File: src/rtl/joy_cmd_gen.sv
// joy_cmd_gen: turns debounced joystick direction levels and fire pulses into
// discrete game commands on a valid/ready interface. A held direction emits one
// command on press, then auto-repeats after DELAY_CYCLES, every PERIOD_CYCLES.
// Each source (fire, direction) has a one-deep pending slot; fire has priority.
// Optional build macro JOY_DROP_CNT_EN adds o_drop_cnt, a saturating count of
// lost (dropped or coalesced) events.
module joy_cmd_gen #(
    parameter int unsigned DELAY_CYCLES  = 25_000_000,
    parameter int unsigned PERIOD_CYCLES = 5_000_000,
    parameter int unsigned CNT_W         = 25
) (
    input  logic       clk,
    input  logic       rst_n,
    input  logic       i_up,
    input  logic       i_down,
    input  logic       i_left,
    input  logic       i_right,
    input  logic       i_fire,
    input  logic       i_cmd_ready,
    output logic       o_cmd_valid,
    output logic [2:0] o_cmd
`ifdef JOY_DROP_CNT_EN
    ,
    output logic [7:0] o_drop_cnt
`endif
);

    typedef enum logic [1:0] {StIdle, StDelay, StRepeat} state_e;

    localparam logic [CNT_W-1:0] DelayLast  = CNT_W'(DELAY_CYCLES - 1);
    localparam logic [CNT_W-1:0] PeriodLast = CNT_W'(PERIOD_CYCLES - 1);
    localparam logic [2:0]       CmdFire    = 3'd4;

    state_e           state_q, state_d;
    logic [1:0]       cur_q, cur_d;
    logic [CNT_W-1:0] cnt_q, cnt_d;
    logic             fire_pend_q, fire_pend_d;
    logic             dir_pend_q, dir_pend_d;
    logic [1:0]       dir_code_q, dir_code_d;
    logic             valid_q, valid_d;
    logic [2:0]       cmd_q, cmd_d;

    logic             sel_vld;
    logic [1:0]       sel_code;
    logic             dir_evt;
    logic             dir_clr;
    logic             fire_drop;
    logic             dir_drop;

    // Priority select of held directions: up > down > left > right.
    always_comb begin
        sel_vld  = 1'b1;
        sel_code = 2'd0;
        if (i_up) begin
            sel_code = 2'd0;
        end else if (i_down) begin
            sel_code = 2'd1;
        end else if (i_left) begin
            sel_code = 2'd2;
        end else if (i_right) begin
            sel_code = 2'd3;
        end else begin
            sel_vld = 1'b0;
        end
    end

    // State register plus pending slots and output register.
    always_ff @(posedge clk) begin
        if (!rst_n) begin
            state_q     <= StIdle;
            cur_q       <= 2'd0;
            cnt_q       <= '0;
            fire_pend_q <= 1'b0;
            dir_pend_q  <= 1'b0;
            dir_code_q  <= 2'd0;
            valid_q     <= 1'b0;
            cmd_q       <= 3'd0;
        end else begin
            state_q     <= state_d;
            cur_q       <= cur_d;
            cnt_q       <= cnt_d;
            fire_pend_q <= fire_pend_d;
            dir_pend_q  <= dir_pend_d;
            dir_code_q  <= dir_code_d;
            valid_q     <= valid_d;
            cmd_q       <= cmd_d;
        end
    end

    // Direction FSM next state: press, delay, auto-repeat, release.
    always_comb begin
        state_d = state_q;
        cur_d   = cur_q;
        cnt_d   = cnt_q;
        dir_evt = 1'b0;
        dir_clr = 1'b0;
        case (state_q)
            StIdle: begin
                if (sel_vld) begin
                    dir_evt = 1'b1;
                    cur_d   = sel_code;
                    cnt_d   = '0;
                    state_d = StDelay;
                end
            end
            StDelay, StRepeat: begin
                if (!sel_vld) begin
                    // Release drops any unsent move so nothing ghosts afterwards.
                    dir_clr = 1'b1;
                    cnt_d   = '0;
                    state_d = StIdle;
                end else if (sel_code != cur_q) begin
                    dir_evt = 1'b1;
                    cur_d   = sel_code;
                    cnt_d   = '0;
                    state_d = StDelay;
                end else if (state_q == StDelay) begin
                    if (cnt_q == DelayLast) begin
                        dir_evt = 1'b1;
                        cnt_d   = '0;
                        state_d = StRepeat;
                    end else begin
                        cnt_d = cnt_q + CNT_W'(1);
                    end
                end else begin
                    if (cnt_q == PeriodLast) begin
                        dir_evt = 1'b1;
                        cnt_d   = '0;
                    end else begin
                        cnt_d = cnt_q + CNT_W'(1);
                    end
                end
            end
            default: begin
                state_d = StIdle;
                cnt_d   = '0;
            end
        endcase
    end

    // Output stage and pending slots; a new event on the load edge re-sets its slot.
    always_comb begin
        logic load;
        logic fire_take;
        logic dir_take;
        load      = !valid_q || i_cmd_ready;
        fire_take = 1'b0;
        dir_take  = 1'b0;
        valid_d   = valid_q;
        cmd_d     = cmd_q;
        if (load) begin
            if (fire_pend_q) begin
                fire_take = 1'b1;
                valid_d   = 1'b1;
                cmd_d     = CmdFire;
            end else if (dir_pend_q) begin
                dir_take = 1'b1;
                valid_d  = 1'b1;
                cmd_d    = {1'b0, dir_code_q};
            end else begin
                valid_d = 1'b0;
            end
        end

        fire_drop   = i_fire && fire_pend_q && !fire_take;
        dir_drop    = dir_evt && dir_pend_q && !dir_take;
        fire_pend_d = i_fire || (fire_pend_q && !fire_take);

        if (dir_evt) begin
            dir_pend_d = 1'b1;
        end else if (dir_clr) begin
            dir_pend_d = 1'b0;
        end else begin
            dir_pend_d = dir_pend_q && !dir_take;
        end
        dir_code_d = dir_evt ? sel_code : dir_code_q;
    end

    assign o_cmd_valid = valid_q;
    assign o_cmd       = cmd_q;

`ifdef JOY_DROP_CNT_EN
    logic [7:0] drop_q, drop_d;

    // Saturating count of lost events; two losses in one cycle add two.
    always_comb begin
        logic [8:0] sum;
        sum    = {1'b0, drop_q} + {8'd0, fire_drop} + {8'd0, dir_drop};
        drop_d = sum[8] ? 8'hff : sum[7:0];
    end

    // Drop counter register.
    always_ff @(posedge clk) begin
        if (!rst_n) begin
            drop_q <= 8'd0;
        end else begin
            drop_q <= drop_d;
        end
    end

    assign o_drop_cnt = drop_q;
`else
    logic unused_drop;
    assign unused_drop = fire_drop ^ dir_drop;
`endif

endmodule

File: config.mk
export PLATFORM = asap7
export DESIGN_NAME = joy_cmd_gen
export DESIGN_NICKNAME = d
export VERILOG_FILES = /design/src/rtl/joy_cmd_gen.sv
export SDC_FILE = /design/constraint.sdc
export NUM_CORES = 1
export LEC_CHECK = 0
export ABC_AREA = 1
export BUFFER_PORTS_ARGS = -buffer_cell BUFx2_ASAP7_75t_R
export CAP_MARGIN = 10
export CORE_MARGIN = 2
export CORE_UTILIZATION = 42
export CORNER = TC
export DETAILED_ROUTE_END_ITERATION = 10
export PLACE_DENSITY = 0.68
export SYNTH_ARGS = -nofsm -noshare
export SYNTH_HDL_FRONTEND = slang
export SYNTH_SLANG_ARGS = --single-unit
File: constraint.sdc
# times in ps, capacitances in fF
create_clock -name clk -period 260 [get_ports clk]
set_input_delay 26 -clock clk [delete_from_list [all_inputs] [get_ports clk]]
set_output_delay 26 -clock clk [all_outputs]
set_load 1 [all_outputs]
; ---- Word-level counts from Yosys, hierarchy flattened
; Index checks and enable logic that the tools add are counted.
[totals]
register_bits = 37
output_inout_bits = 4
inputBits = 8
wordCells = 77
[op_classes]
muxes = 44
reduce_logical = 14
eq_ne = 10
addsub = 1
[op_table]
columns = op, n
row1 = $mux W25, 6
row2 = $pmux W25 S2, 1
row3 = $add A25 B1 Y25 const B, 1
row4 = $eq A25 B23 Y1 const B, 1
row5 = $eq A25 B25 Y1 const B, 1
row6 = $mux W2, 12
row7 = $mux W1, 20
row8 = $ne A4 B4 Y1 const B, 2
row9 = $pmux W2 S2, 2
row10 = $mux W3, 2
row11 = $ne A2 B2 Y1 const B, 3
row12 = $reduce_and A4 Y1, 1
row13 = $reduce_bool A2 Y1, 2
row14 = $logic_not A1 Y1, 3
row15 = $reduce_and A3 Y1, 1
row16 = $eq A2 B1 Y1 const B, 1
row17 = $eq A2 B2 Y1 const B, 1
row18 = $logic_and A1 B1 Y1, 2
row19 = $logic_not A2 Y1, 1
row20 = $logic_or A1 B1 Y1, 2
row21 = $ne A2 B2 Y1, 1
row22 = $pmux W1 S2, 1
row23 = $reduce_and A2 Y1, 1
row24 = $reduce_or A2 Y1, 1

; ---- Logic depth before layout (Yosys ltp)
; Gate-level depths: netlist (run 1).
[depth]
word_depth = 9
ltp_mapped = 11
mapped_depth_nobuf = 10

; ---- Worst setup path before layout (run 1)
; OpenSTA, ideal clock, no wires.
[synth_path]
path_type = register to register
startpoint = register cnt_q[0]
endpoint = register cnt_q[0]
arrival_ps = 276.1
required_time_ps = 239.5
path_slack_ps = -36.6
period_less_slack_ps = 296.6
setup_time_ps = 20.5
path_buffers = 1
path_stages_with_launch = 10
cell_sequence = DFFHQNx1 -> NOR2x2 -> NAND2x1 -> NOR2x1 -> NAND2x1 -> NOR3x1 -> NOR3x1 -> OAI21x1 -> BUFx6f -> NOR2x1
[synth_via]
elab_chain_len = 6
elab_cells_between_ends = 9
classes_between = 1 x add/sub / 2 x eq/ne / 6 x mux
[synth_lines]
columns = element, line
row1 = "start, declared", 36  ; logic [CNT_W-1:0] cnt_q, cnt_d;
row2 = "start signal, assigned", 81  ; cnt_q <= cnt_d;
row3 = "$add A25 B1 Y25, or another cell as far along", "123, 130"
row4 = $mux W25 (on tied branches), "126, 118"
row5 = $mux W25 (*), 117  ; end else if (state_q == StDelay) begin
row6 = $mux W25 (*), 112  ; end else if (sel_code != cur_q) begin
row7 = $mux W25 (*), 107  ; if (!sel_vld) begin
row8 = $pmux W25 S2 (*), 97  ; case (state_q)
; Every way passes the cells marked *; elsewhere a longest branch is shown, timed or not.
; A chain may end at the register's enable or synchronous reset.

; ---- Final worst setup path (run 1)
[layout_path]
startpoint = register cnt_q[4]
endpoint = register cnt_q[17]
; The elaborated chain is that of the path after synthesis.

==> flow_summary.toml, run 1 <==
[worst_setup_path]
path_cells = "NOR2x1 > BUFx3 > NAND2x1 > NOR2x1 > NAND2x1 > NOR3x1 > NOR3x1 > OAI21x1 > BUFx6f > NOR2x1"
crit_top_cell = "NOR2x1"
critPathMaxFanout = 12
crit_required_ps = 299
critical_path.endpoint_type = "flip-flop"
setup.worst_path.start_class = "flip-flop"
cp.arrival_ps = 318
path_class = "flip-flop to flip-flop"
critPathSlowestCell = "DFFHQNx1"
cpPeakStageDelay_ps = 61

[power]
ir_drop_v = 0.002857
p_leak_nw = 41.32
p_per_area_mw_per_mm2 = 9034
total_power_uw = 385.4

[synthesis]
synth_comb_area_leader = "simple AND/OR/NAND/NOR gates"
syn_inst = 287
synth_compound_area_share_pct = 12.25
synthAdderAreaFrac_pct = 0
synth_cell_types = 26
yosys_warnings = 1
synthArstFlopShare_pct = 0
synth_xor_area_share_pct = 8.493
syn_area_per_cell_um2 = 0.1190
ys_seq_area_share_pct = 31.58
yosys_most_used_dff = "DFFHQNx1"
synth_area_um2 = 34.16
synth.net_count = 295
synth-simple-area-share_pct = 40.50
ys_ff_latch = 37

[final_layout]
n_fill_cell = 426
drive_above_1_share_pct = 35.83
nNetsFinal = 367
design_area_um2 = 42.66
instances_no_fill = 424
final_util_pct = 55.08
areaGrowthSynthToFinish_pct = 24.88
num_antenna_cells = 0

[routing]
m2_length_um = 246
route.top_layer_used = "M5"
wl_m3_um = 255
first_pass_iters = 2
drc = 0
wirelength_um = 533
vias_per_cell = 5.415
vias = 2296
drtIter0Drc = 24
wl_m4_um = 20
ant_nets = 0
post_drt_wl_per_cell_um = 1.257

[floorplan]
core_area_um2 = 77.45
rows = 32
io_pins = 12
die_x_um = 13.02
die_area_um2 = 169.5
die_height_um = 13.02
initial_core_util_pct = 44.11

[global_routing]
grt_pass1_vias = 2268
grt_start_max_net_pins = 13
grt_pass1_wl_um = 938
overflow = 0
grt_usage_pct = 4.132

[cts]
cts.reportedPaths.clkPinSlew_ps = 36
cts_tree = "built"
cts_sinks = 37
root_buffer = "BUFx2"
cts_inserted_buffers = 5
cts_buffer_depth = 2
insertion_delay_ps = 53
htreeDepth = 2

[placed_design]
dp_cells = 412
post-place-ws_ps = -21.08
gp_congestion = 0.5498
numPortBuffers = 11
dpl_cell_area_um2 = 41.35
hpwl_um = 432.5

[timing]
setup_slack_ps = -18.78
slew_headroom_pct = 74.88
holdWs_ps = 9.835
fin_crit_ps = 278.8
fin_worst_skew_ps = 5.697
setup_tns_ps = -410.9
finalHoldViolCount = 0
clock.fmax_mhz = 3587
rsz0062_at_grt = "yes"
slew_viol_final = 0
finalSetupViolations = 28
period_share_pct = 107.2
worst_pin_slew_ps = 80.38

[worst_hold_path]
holdCritPathClass = "input pin to flip-flop"

[run_status]
violations = "negative setup slack"
status = "finished with violations"

[job]
maxCapViolCount = 0
-- cell families after synthesis --
group,after synthesis
compound gates,39
xor+xnor,18
buf+inv,50
flops,37
simple gates,143
-- timing repair --
action,CTS,global route
resized for setup,2,2
hold buffers,1,1
pin swaps,4,6
endpoints found under the setup margin,28,28
hold endpoints to repair,6,1
setup buffers,2,1
-- registers in the layout (all words and copies together) (netlist names) --
| name | flops |
|---|---|
| o_cmd_valid | 1 |
| cnt_q | 25 |
| dir_pend_q | 1 |
| o_cmd | 3 |
| cur_q | 2 |
| state_q | 2 |
| fire_pend_q | 1 |
| dir_code_q | 2 |
-- worst paths after layout --
| kind | from | endpoint | slack [ps] | depth (start not counted) |
|---|---|---|---|---|
| worst max register to register | cnt_q[4]$_SDFFE_PN0P_ | cnt_q[17]$_SDFFE_PN0P_ | -19 | 10 |
| worst max-delay path | cnt_q[4]$_SDFFE_PN0P_ | cnt_q[17]$_SDFFE_PN0P_ | -19 | 10 |
| worst min register to register | cnt_q[3]$_SDFFE_PN0P_ | cnt_q[3]$_SDFFE_PN0P_ | 71 | 2 |
| worst min-delay path | i_cmd_ready | o_cmd_valid$_SDFFE_PN0P_ | 10 | 3 |
-- power by group --
group	leakage [nW]	switching [mW]	internal, mW	total [mW]
clock	1.02	0.0565	0.0554	0.112
sequential	8.16	0.00449	0.177	0.182
combinational	32.1	0.0515	0.0403	0.0919
-- layout by cell type (no fill, tap or decap), drive strengths merged, types with 7 or more instances in the layout --
| cell type | netlist | routed |
|---|---|---|
| XOR2 | 13 | 13 |
| AND2 | 13 | 13 |
| OAI21 | 10 | 10 |
| NOR2 | 69 | 69 |
| NAND2 | 33 | 33 |
| NAND3 | 7 | 7 |
| AOI21 | 9 | 9 |
| AO21 | 11 | 11 |
| DFFHQN | 37 | 37 |
| BUF | 3 | 76 |
| AND3 | 10 | 10 |
| OA21 | 7 | 7 |
| INV | 47 | 47 |
-- synth_stat cells, drive strengths merged, types with 7 or more instances --
library cell	instances	area [µm²]
AOI21	9	1.050
XOR2	13	2.100
NOR2	69	6.386
INV	47	2.085
AO21	11	0.9623
OA21	7	0.7144
NAND2	33	2.887
OAI21	10	1.166
NAND3	7	1.254
AND3	10	0.8748
DFFHQN	37	10.79
AND2	13	1.137
-- cell type report --
cell class,instances,area [µm²],share of cell area [%]
inverter,47,2.114,4.956
multi-input combinational,200,21.11,49.49
timing repair buffer,68,5.934,13.91
tap,64,1.866,4.375
sequential,37,10.79,25.29
clock buffer,8,0.8456,1.982
-- critical path: cells and delay by family, from the launching register on --
kind,cells,cell delay [ps]
compound gates,1,19
simple gates,7,127
buf+inv,2,54
flops,1,61
-- layer usage --
metal / global-route usage [%] / vias up
M6: 0 / 0
M5: 1.097 / 0
M3: 8.318 / 41
M2: 9.353 / 1222
M7: 0 / -
M1: - / 1022
M4: 1.214 / 11
Note: power is estimated with default switching activity, not from simulation.
==> run 2, diff against run 1 <==
- ABC_CLOCK_PERIOD_IN_PS: not set -> 260
- CORE_UTILIZATION: 42 -> 40
- PLACE_DENSITY: 0.68 -> 0.66
==> run 2 against run 1 <==
The flow still finishes with violations (negative setup slack). Die area rose by 3.5%. Wire length up 2.6%. Sequential power about the same. Maximum frequency decreased by 0.86%. Critical endpoint is now cnt_q[1]$_SDFFE_PN0P_. Total power about the same. Global-route usage down 0.22 points. Sequential share of layout area shrank 1.1 points. Via count shrank 0.39%. Critical path type unchanged. Non-clock buffer count increased by 12.
==> flow_summary.toml, run 2 (synthesis gave the netlist of run 1 again) <==
[timing]
slew_viol_final = 0
rsz0062_at_grt = "yes"
holdWs_ps = 9.972
slew_headroom_pct = 74.31
fin_crit_ps = 281.2
setup_slack_ps = -21.21
clock.fmax_mhz = 3556
worst_pin_slew_ps = 82.21
period_share_pct = 108.2
finalSetupViolations = 27
finalHoldViolCount = 0
fin_worst_skew_ps = 5.687
setup_tns_ps = -465.1

[placed_design]
gp_congestion = 0.5335
dp_cells = 417
hpwl_um = 430
dpl_cell_area_um2 = 41.73
numPortBuffers = 11

[final_layout]
largest_reg_flops = 25
design_area_um2 = 44.59
multi_input_area_um2 = 21.81
seqCellArea_um2 = 10.79
final_common_cell = "BUFx3"
nNetsFinal = 379
n_fill_cell = 450
areaGrowthSynthToFinish_pct = 30.52
top_register = "cnt_q"
layout_common_cells = "61 x BUFx3, 51 x NOR2x1, 45 x INVx1"
num_antenna_cells = 0
drive_above_1_share_pct = 40.59
instances_no_fill = 438

[power]
p_leak_nw = 44.66
p_per_area_mw_per_mm2 = 8637
ir_drop_v = 0.002645

[worst_setup_path]
path_class = "flip-flop to flip-flop"
rr_startpoint = "cnt_q[14]$_SDFFE_PN0P_"
setup.worst_path.start_class = "flip-flop"
ff2ff_path_depth = 11
cp.arrival_ps = 322
critPathMaxFanout = 5
r2r_end = "cnt_q[1]$_SDFFE_PN0P_"
r2r_slack_ps = -21
critical_path.endpoint_type = "flip-flop"
crit_required_ps = 301

[routing]
drc = 0
first_pass_iters = 3
drtIter0Drc = 8
post_drt_wl_per_cell_um = 1.249
wirelength_um = 547
vias_per_cell = 5.221
vias = 2287
ant_nets = 0

[floorplan]
io_pins = 12
die_height_um = 13.24
rows = 33
core_area_um2 = 81.79
initial_core_util_pct = 41.76
die_x_um = 13.24
die_area_um2 = 175.3

[cts]
htreeDepth = 2
cts_tree = "built"
cts_inserted_buffers = 5
root_buffer = "BUFx2"
insertion_delay_ps = 54
cts_buffer_depth = 2
cts_sinks = 37
cts.reportedPaths.clkPinSlew_ps = 36

[global_routing]
grt_start_max_net_pins = 14
grt_pass1_vias = 2311
grt_usage_pct = 3.914
overflow = 0
grt_pass1_wl_um = 939

[worst_hold_path]
holdPathStages = 3
worstHoldStart = "i_cmd_ready"
holdCritPathClass = "input pin to flip-flop"
holdPathEnd = "o_cmd_valid$_SDFFE_PN0P_"

[run_status]
status = "finished with violations"
violations = "negative setup slack"

[job]
maxCapViolCount = 0
==> run 2: cell types whose count changed in the layout (fill, tap and decap cells not counted), moves of 2 or more <==
cell | before | now
NOR2x1 | 62 | 51
NOR2x2 | 7 | 18
BUFx3 | 52 | 61
BUFx6f | 3 | 6
BUFx4f | 0 | 2
==> run 2: how the worst max path moves through the flow <==
stage	startpoint	slack (ps)	endpoint	cells past startpoint
detailed placement	cnt_q[1]$_SDFFE_PN0P_	-22	cnt_q[24]$_SDFFE_PN0P_	9
floorplan	cnt_q[7]$_SDFFE_PN0P_	-33	cnt_q[0]$_SDFFE_PN0P_	10
global route	cnt_q[10]$_SDFFE_PN0P_	-36	cnt_q[14]$_SDFFE_PN0P_	11
finish	cnt_q[14]$_SDFFE_PN0P_	-21	cnt_q[1]$_SDFFE_PN0P_	11
CTS	cnt_q[4]$_SDFFE_PN0P_	-21	cnt_q[12]$_SDFFE_PN0P_	10
global placement	cnt_q[0]$_SDFFE_PN0P_	-18	cnt_q[24]$_SDFFE_PN0P_	9
==> run 2: layer usage <==
layer  wire (µm)  share of wire, %  vias up  global-route usage [%]
M6             0                 0        0                       0
M2           246                45     1194                   8.867
M7             0                 0        -                       0
M4            23               4.2        7                   1.225
M5             8               1.5        0                  0.9348
M1             -                 -     1046                       -
M3           268                49       40                   7.893
==> run 2: worst max-delay path: stages (launching register included) <==
cell and delay [ps]:
DFFHQNx1 61, INVx1 15, NAND2x1 15, NOR2x1 22, NAND3x1 21, INVx1 13, NAND2x1 13, NAND2x1 14
NOR3x1 18, OAI21x1 25, BUFx3 36, NOR2x1 13
==> run 2: repair_timing <==
action                                 in CTS  in global routing
setup endpoints to repair                  28                 29
gates resized for setup                     2                 17
endpoints found under the hold margin       2                  1
pin swaps                                   9                 22
gates cloned                                0                  2
hold buffers                                1                  1
setup buffers                               4                  6
==> run 2: layout make-up <==
| cell class | instances | area share (%) |
|---|---|---|
| timing repair buffer | 80 | 16.06 |
| tap | 66 | 4.317 |
| inverter | 47 | 4.709 |
| sequential | 37 | 24.20 |
| multi-input combinational | 200 | 48.92 |
| clock buffer | 8 | 1.799 |
==> run 2: per-stage QoR <==
step	utilization, %	worst slack (ps)	power (mW)
CTS	52.67	-21.02	0.3832
global route	54.51	-35.80	0.3985
floorplan	-	-32.89	0.2568
detailed placement	51.02	-22.15	0.2816
global placement	51.02	-17.71	0.2810
finish	54.51	-21.21	0.3851
==> run 2: power by group <==
part | switching [mW] | internal [mW]
clock network | 0.0568 | 0.0495
logic | 0.0549 | 0.0423
registers | 0.00439 | 0.177
==> run 3, diff against run 2 <==
- GPL_TIMING_DRIVEN: not set -> 0
- PLACE_DENSITY: 0.66 -> 0.61
==> run 3 against run 2 <==
The run still ends with negative setup slack unresolved. Global-route usage grew 0.12 points. Largest cell class unchanged. Design area shrank 1.8%. Largest power group unchanged. Final cell count shrank 3.2%. Worst setup slack lost 4.2 ps. Flip-flop and latch count is the same. Sequential share of layout area grew 0.52 points. Wire length is the same. Clock power grew 5%. Combinational power is essentially flat.
==> flow_summary.toml, run 3 (synthesis gave the netlist of run 1 again) <==
[final_layout]
design_area_um2 = 43.77
num_antenna_cells = 0
nNetsFinal = 365
largest_reg_flops = 25
drive_above_1_share_pct = 40.50
layout_common_cells = "49 x NOR2x1, 47 x BUFx3, 41 x INVx1"
n_fill_cell = 449
final_common_cell = "NOR2x1"
areaGrowthSynthToFinish_pct = 28.13
top_register = "cnt_q"

[cts]
cts_tree = "built"
cts_sinks = 37
cts_buffer_depth = 2
cts_inserted_buffers = 5
cts.reportedPaths.clkPinSlew_ps = 38
root_buffer = "BUFx2"
insertion_delay_ps = 54
htreeDepth = 2

[floorplan]
io_pins = 12
initial_core_util_pct = 41.76
core_area_um2 = 81.79
rows = 33
die_height_um = 13.24
die_area_um2 = 175.3
die_x_um = 13.24

[timing]
setup_slack_ps = -25.42
slew_headroom_pct = 74.70
worst_pin_slew_ps = 80.96
slew_viol_final = 0
setup_tns_ps = -544.9
rsz0062_at_grt = "yes"
period_share_pct = 109.8
finalHoldViolCount = 0
fin_crit_ps = 285.4
clock.fmax_mhz = 3504
fin_worst_skew_ps = 6.281
finalSetupViolations = 27
holdWs_ps = 8.859

[routing]
vias_per_cell = 5.366
drc = 0
wl_m3_um = 272
wirelength_um = 547
post_drt_wl_per_cell_um = 1.290
ant_nets = 0
wl_m4_um = 20
vias = 2275
first_pass_iters = 2
drtIter0Drc = 21
m2_length_um = 244

[worst_setup_path]
r2r_end = "cnt_q[21]$_SDFFE_PN0P_"
path_cells = "BUFx3 > NOR2x1 > AND3x1 > NAND2x1 > NOR3x1 > NOR3x1 > OAI21x1 > BUFx6f > NOR2x2"
crit_required_ps = 311
rr_startpoint = "cnt_q[12]$_SDFFE_PN0P_"
critPathSlowestCell = "DFFHQNx1"
r2r_slack_ps = -25
cpPeakStageDelay_ps = 69
path_class = "flip-flop to flip-flop"
ff2ff_path_depth = 9
setup.worst_path.start_class = "flip-flop"
cp.arrival_ps = 337
crit_top_cell = "NOR3x1"
critPathMaxFanout = 5
critical_path.endpoint_type = "flip-flop"

[placed_design]
gp_congestion = 0.5233
numPortBuffers = 10
dpl_cell_area_um2 = 36.89
post-place-ws_ps = -63.86
hpwl_um = 393.2

[global_routing]
overflow = 0
grt_pass1_wl_um = 954
grt_start_max_net_pins = 12
grt_usage_pct = 4.038
grt_pass1_vias = 2224

[worst_hold_path]
holdPathStages = 4
holdPathEnd = "dir_code_q[0]$_SDFFE_PN0P_"
holdCritPathClass = "input pin to flip-flop"
worstHoldStart = "i_up"

[power]
p_per_area_mw_per_mm2 = 8907
p_leak_nw = 42.91
ir_drop_v = 0.002250

[run_status]
status = "finished with violations"
violations = "negative setup slack"

[job]
maxCapViolCount = 0
run 3: layout make-up:
type | instances | area [µm²] | share of cell area [%]
sequential | 37 | 10.82 | 24.72
buffer | 3 | 0.3645 | 0.8328
clock buffer | 8 | 0.8456 | 1.932
tap | 66 | 1.925 | 4.397
timing repair buffer | 63 | 5.570 | 12.72
multi-input combinational | 200 | 22.09 | 50.47
inverter | 47 | 2.158 | 4.930
run 3: power by group:
part           internal, mW  switching, mW
clock                0.0554         0.0561
sequential            0.177        0.00424
combinational        0.0412         0.0558
total                 0.274          0.116
run 3: worst max-delay path: cells and delay by family, from the launching register on:
family | cells | cell delay, ps
flops | 1 | 69
compound gates | 1 | 39
simple gates | 6 | 109
buf+inv | 2 | 62
run 3: through the flow:
| step | utilization (%) | total power, mW | std cells |
|---|---|---|---|
| 6_report | 53.51 | 0.3898 | 424 |
| 5_1_grt | 53.51 | 0.4031 | 424 |
| 4_1_cts | 51.41 | 0.3896 | 413 |
| 3_5_place_dp | 45.10 | 0.2682 | 363 |
| 3_3_place_gp | 45.10 | 0.2680 | 363 |
| 2_1_floorplan | - | 0.2568 | 287 |
run 3: how the worst max path moves through the flow:
stage	startpoint	to	cells past startpoint
3_5_place_dp	cnt_q[19]$_SDFFE_PN0P_	cnt_q[3]$_SDFFE_PN0P_	8
2_1_floorplan	cnt_q[7]$_SDFFE_PN0P_	cnt_q[0]$_SDFFE_PN0P_	10
5_1_grt	cnt_q[13]$_SDFFE_PN0P_	cnt_q[22]$_SDFFE_PN0P_	10
6_report	cnt_q[12]$_SDFFE_PN0P_	cnt_q[21]$_SDFFE_PN0P_	9
4_1_cts	cnt_q[14]$_SDFFE_PN0P_	cnt_q[22]$_SDFFE_PN0P_	11
3_3_place_gp	cnt_q[10]$_SDFFE_PN0P_	cnt_q[23]$_SDFFE_PN0P_	9
run 3: timing repair:
action / in CTS / in global routing
hold endpoints to repair: 5 / 1
hold buffers: 1 / 1
cloned: 2 / 0
endpoints found under the setup margin: 28 / 28
resized for setup: 19 / 12
pin swaps: 31 / 27
setup buffers: 39 / 12
run 3: routing by layer:
metal	global-route usage [%]	share of wire (%)
M6	0	0
M2	9.218	45
M7	0	0
M4	1.203	3.7
M5	1.049	1.8
M3	8.062	50
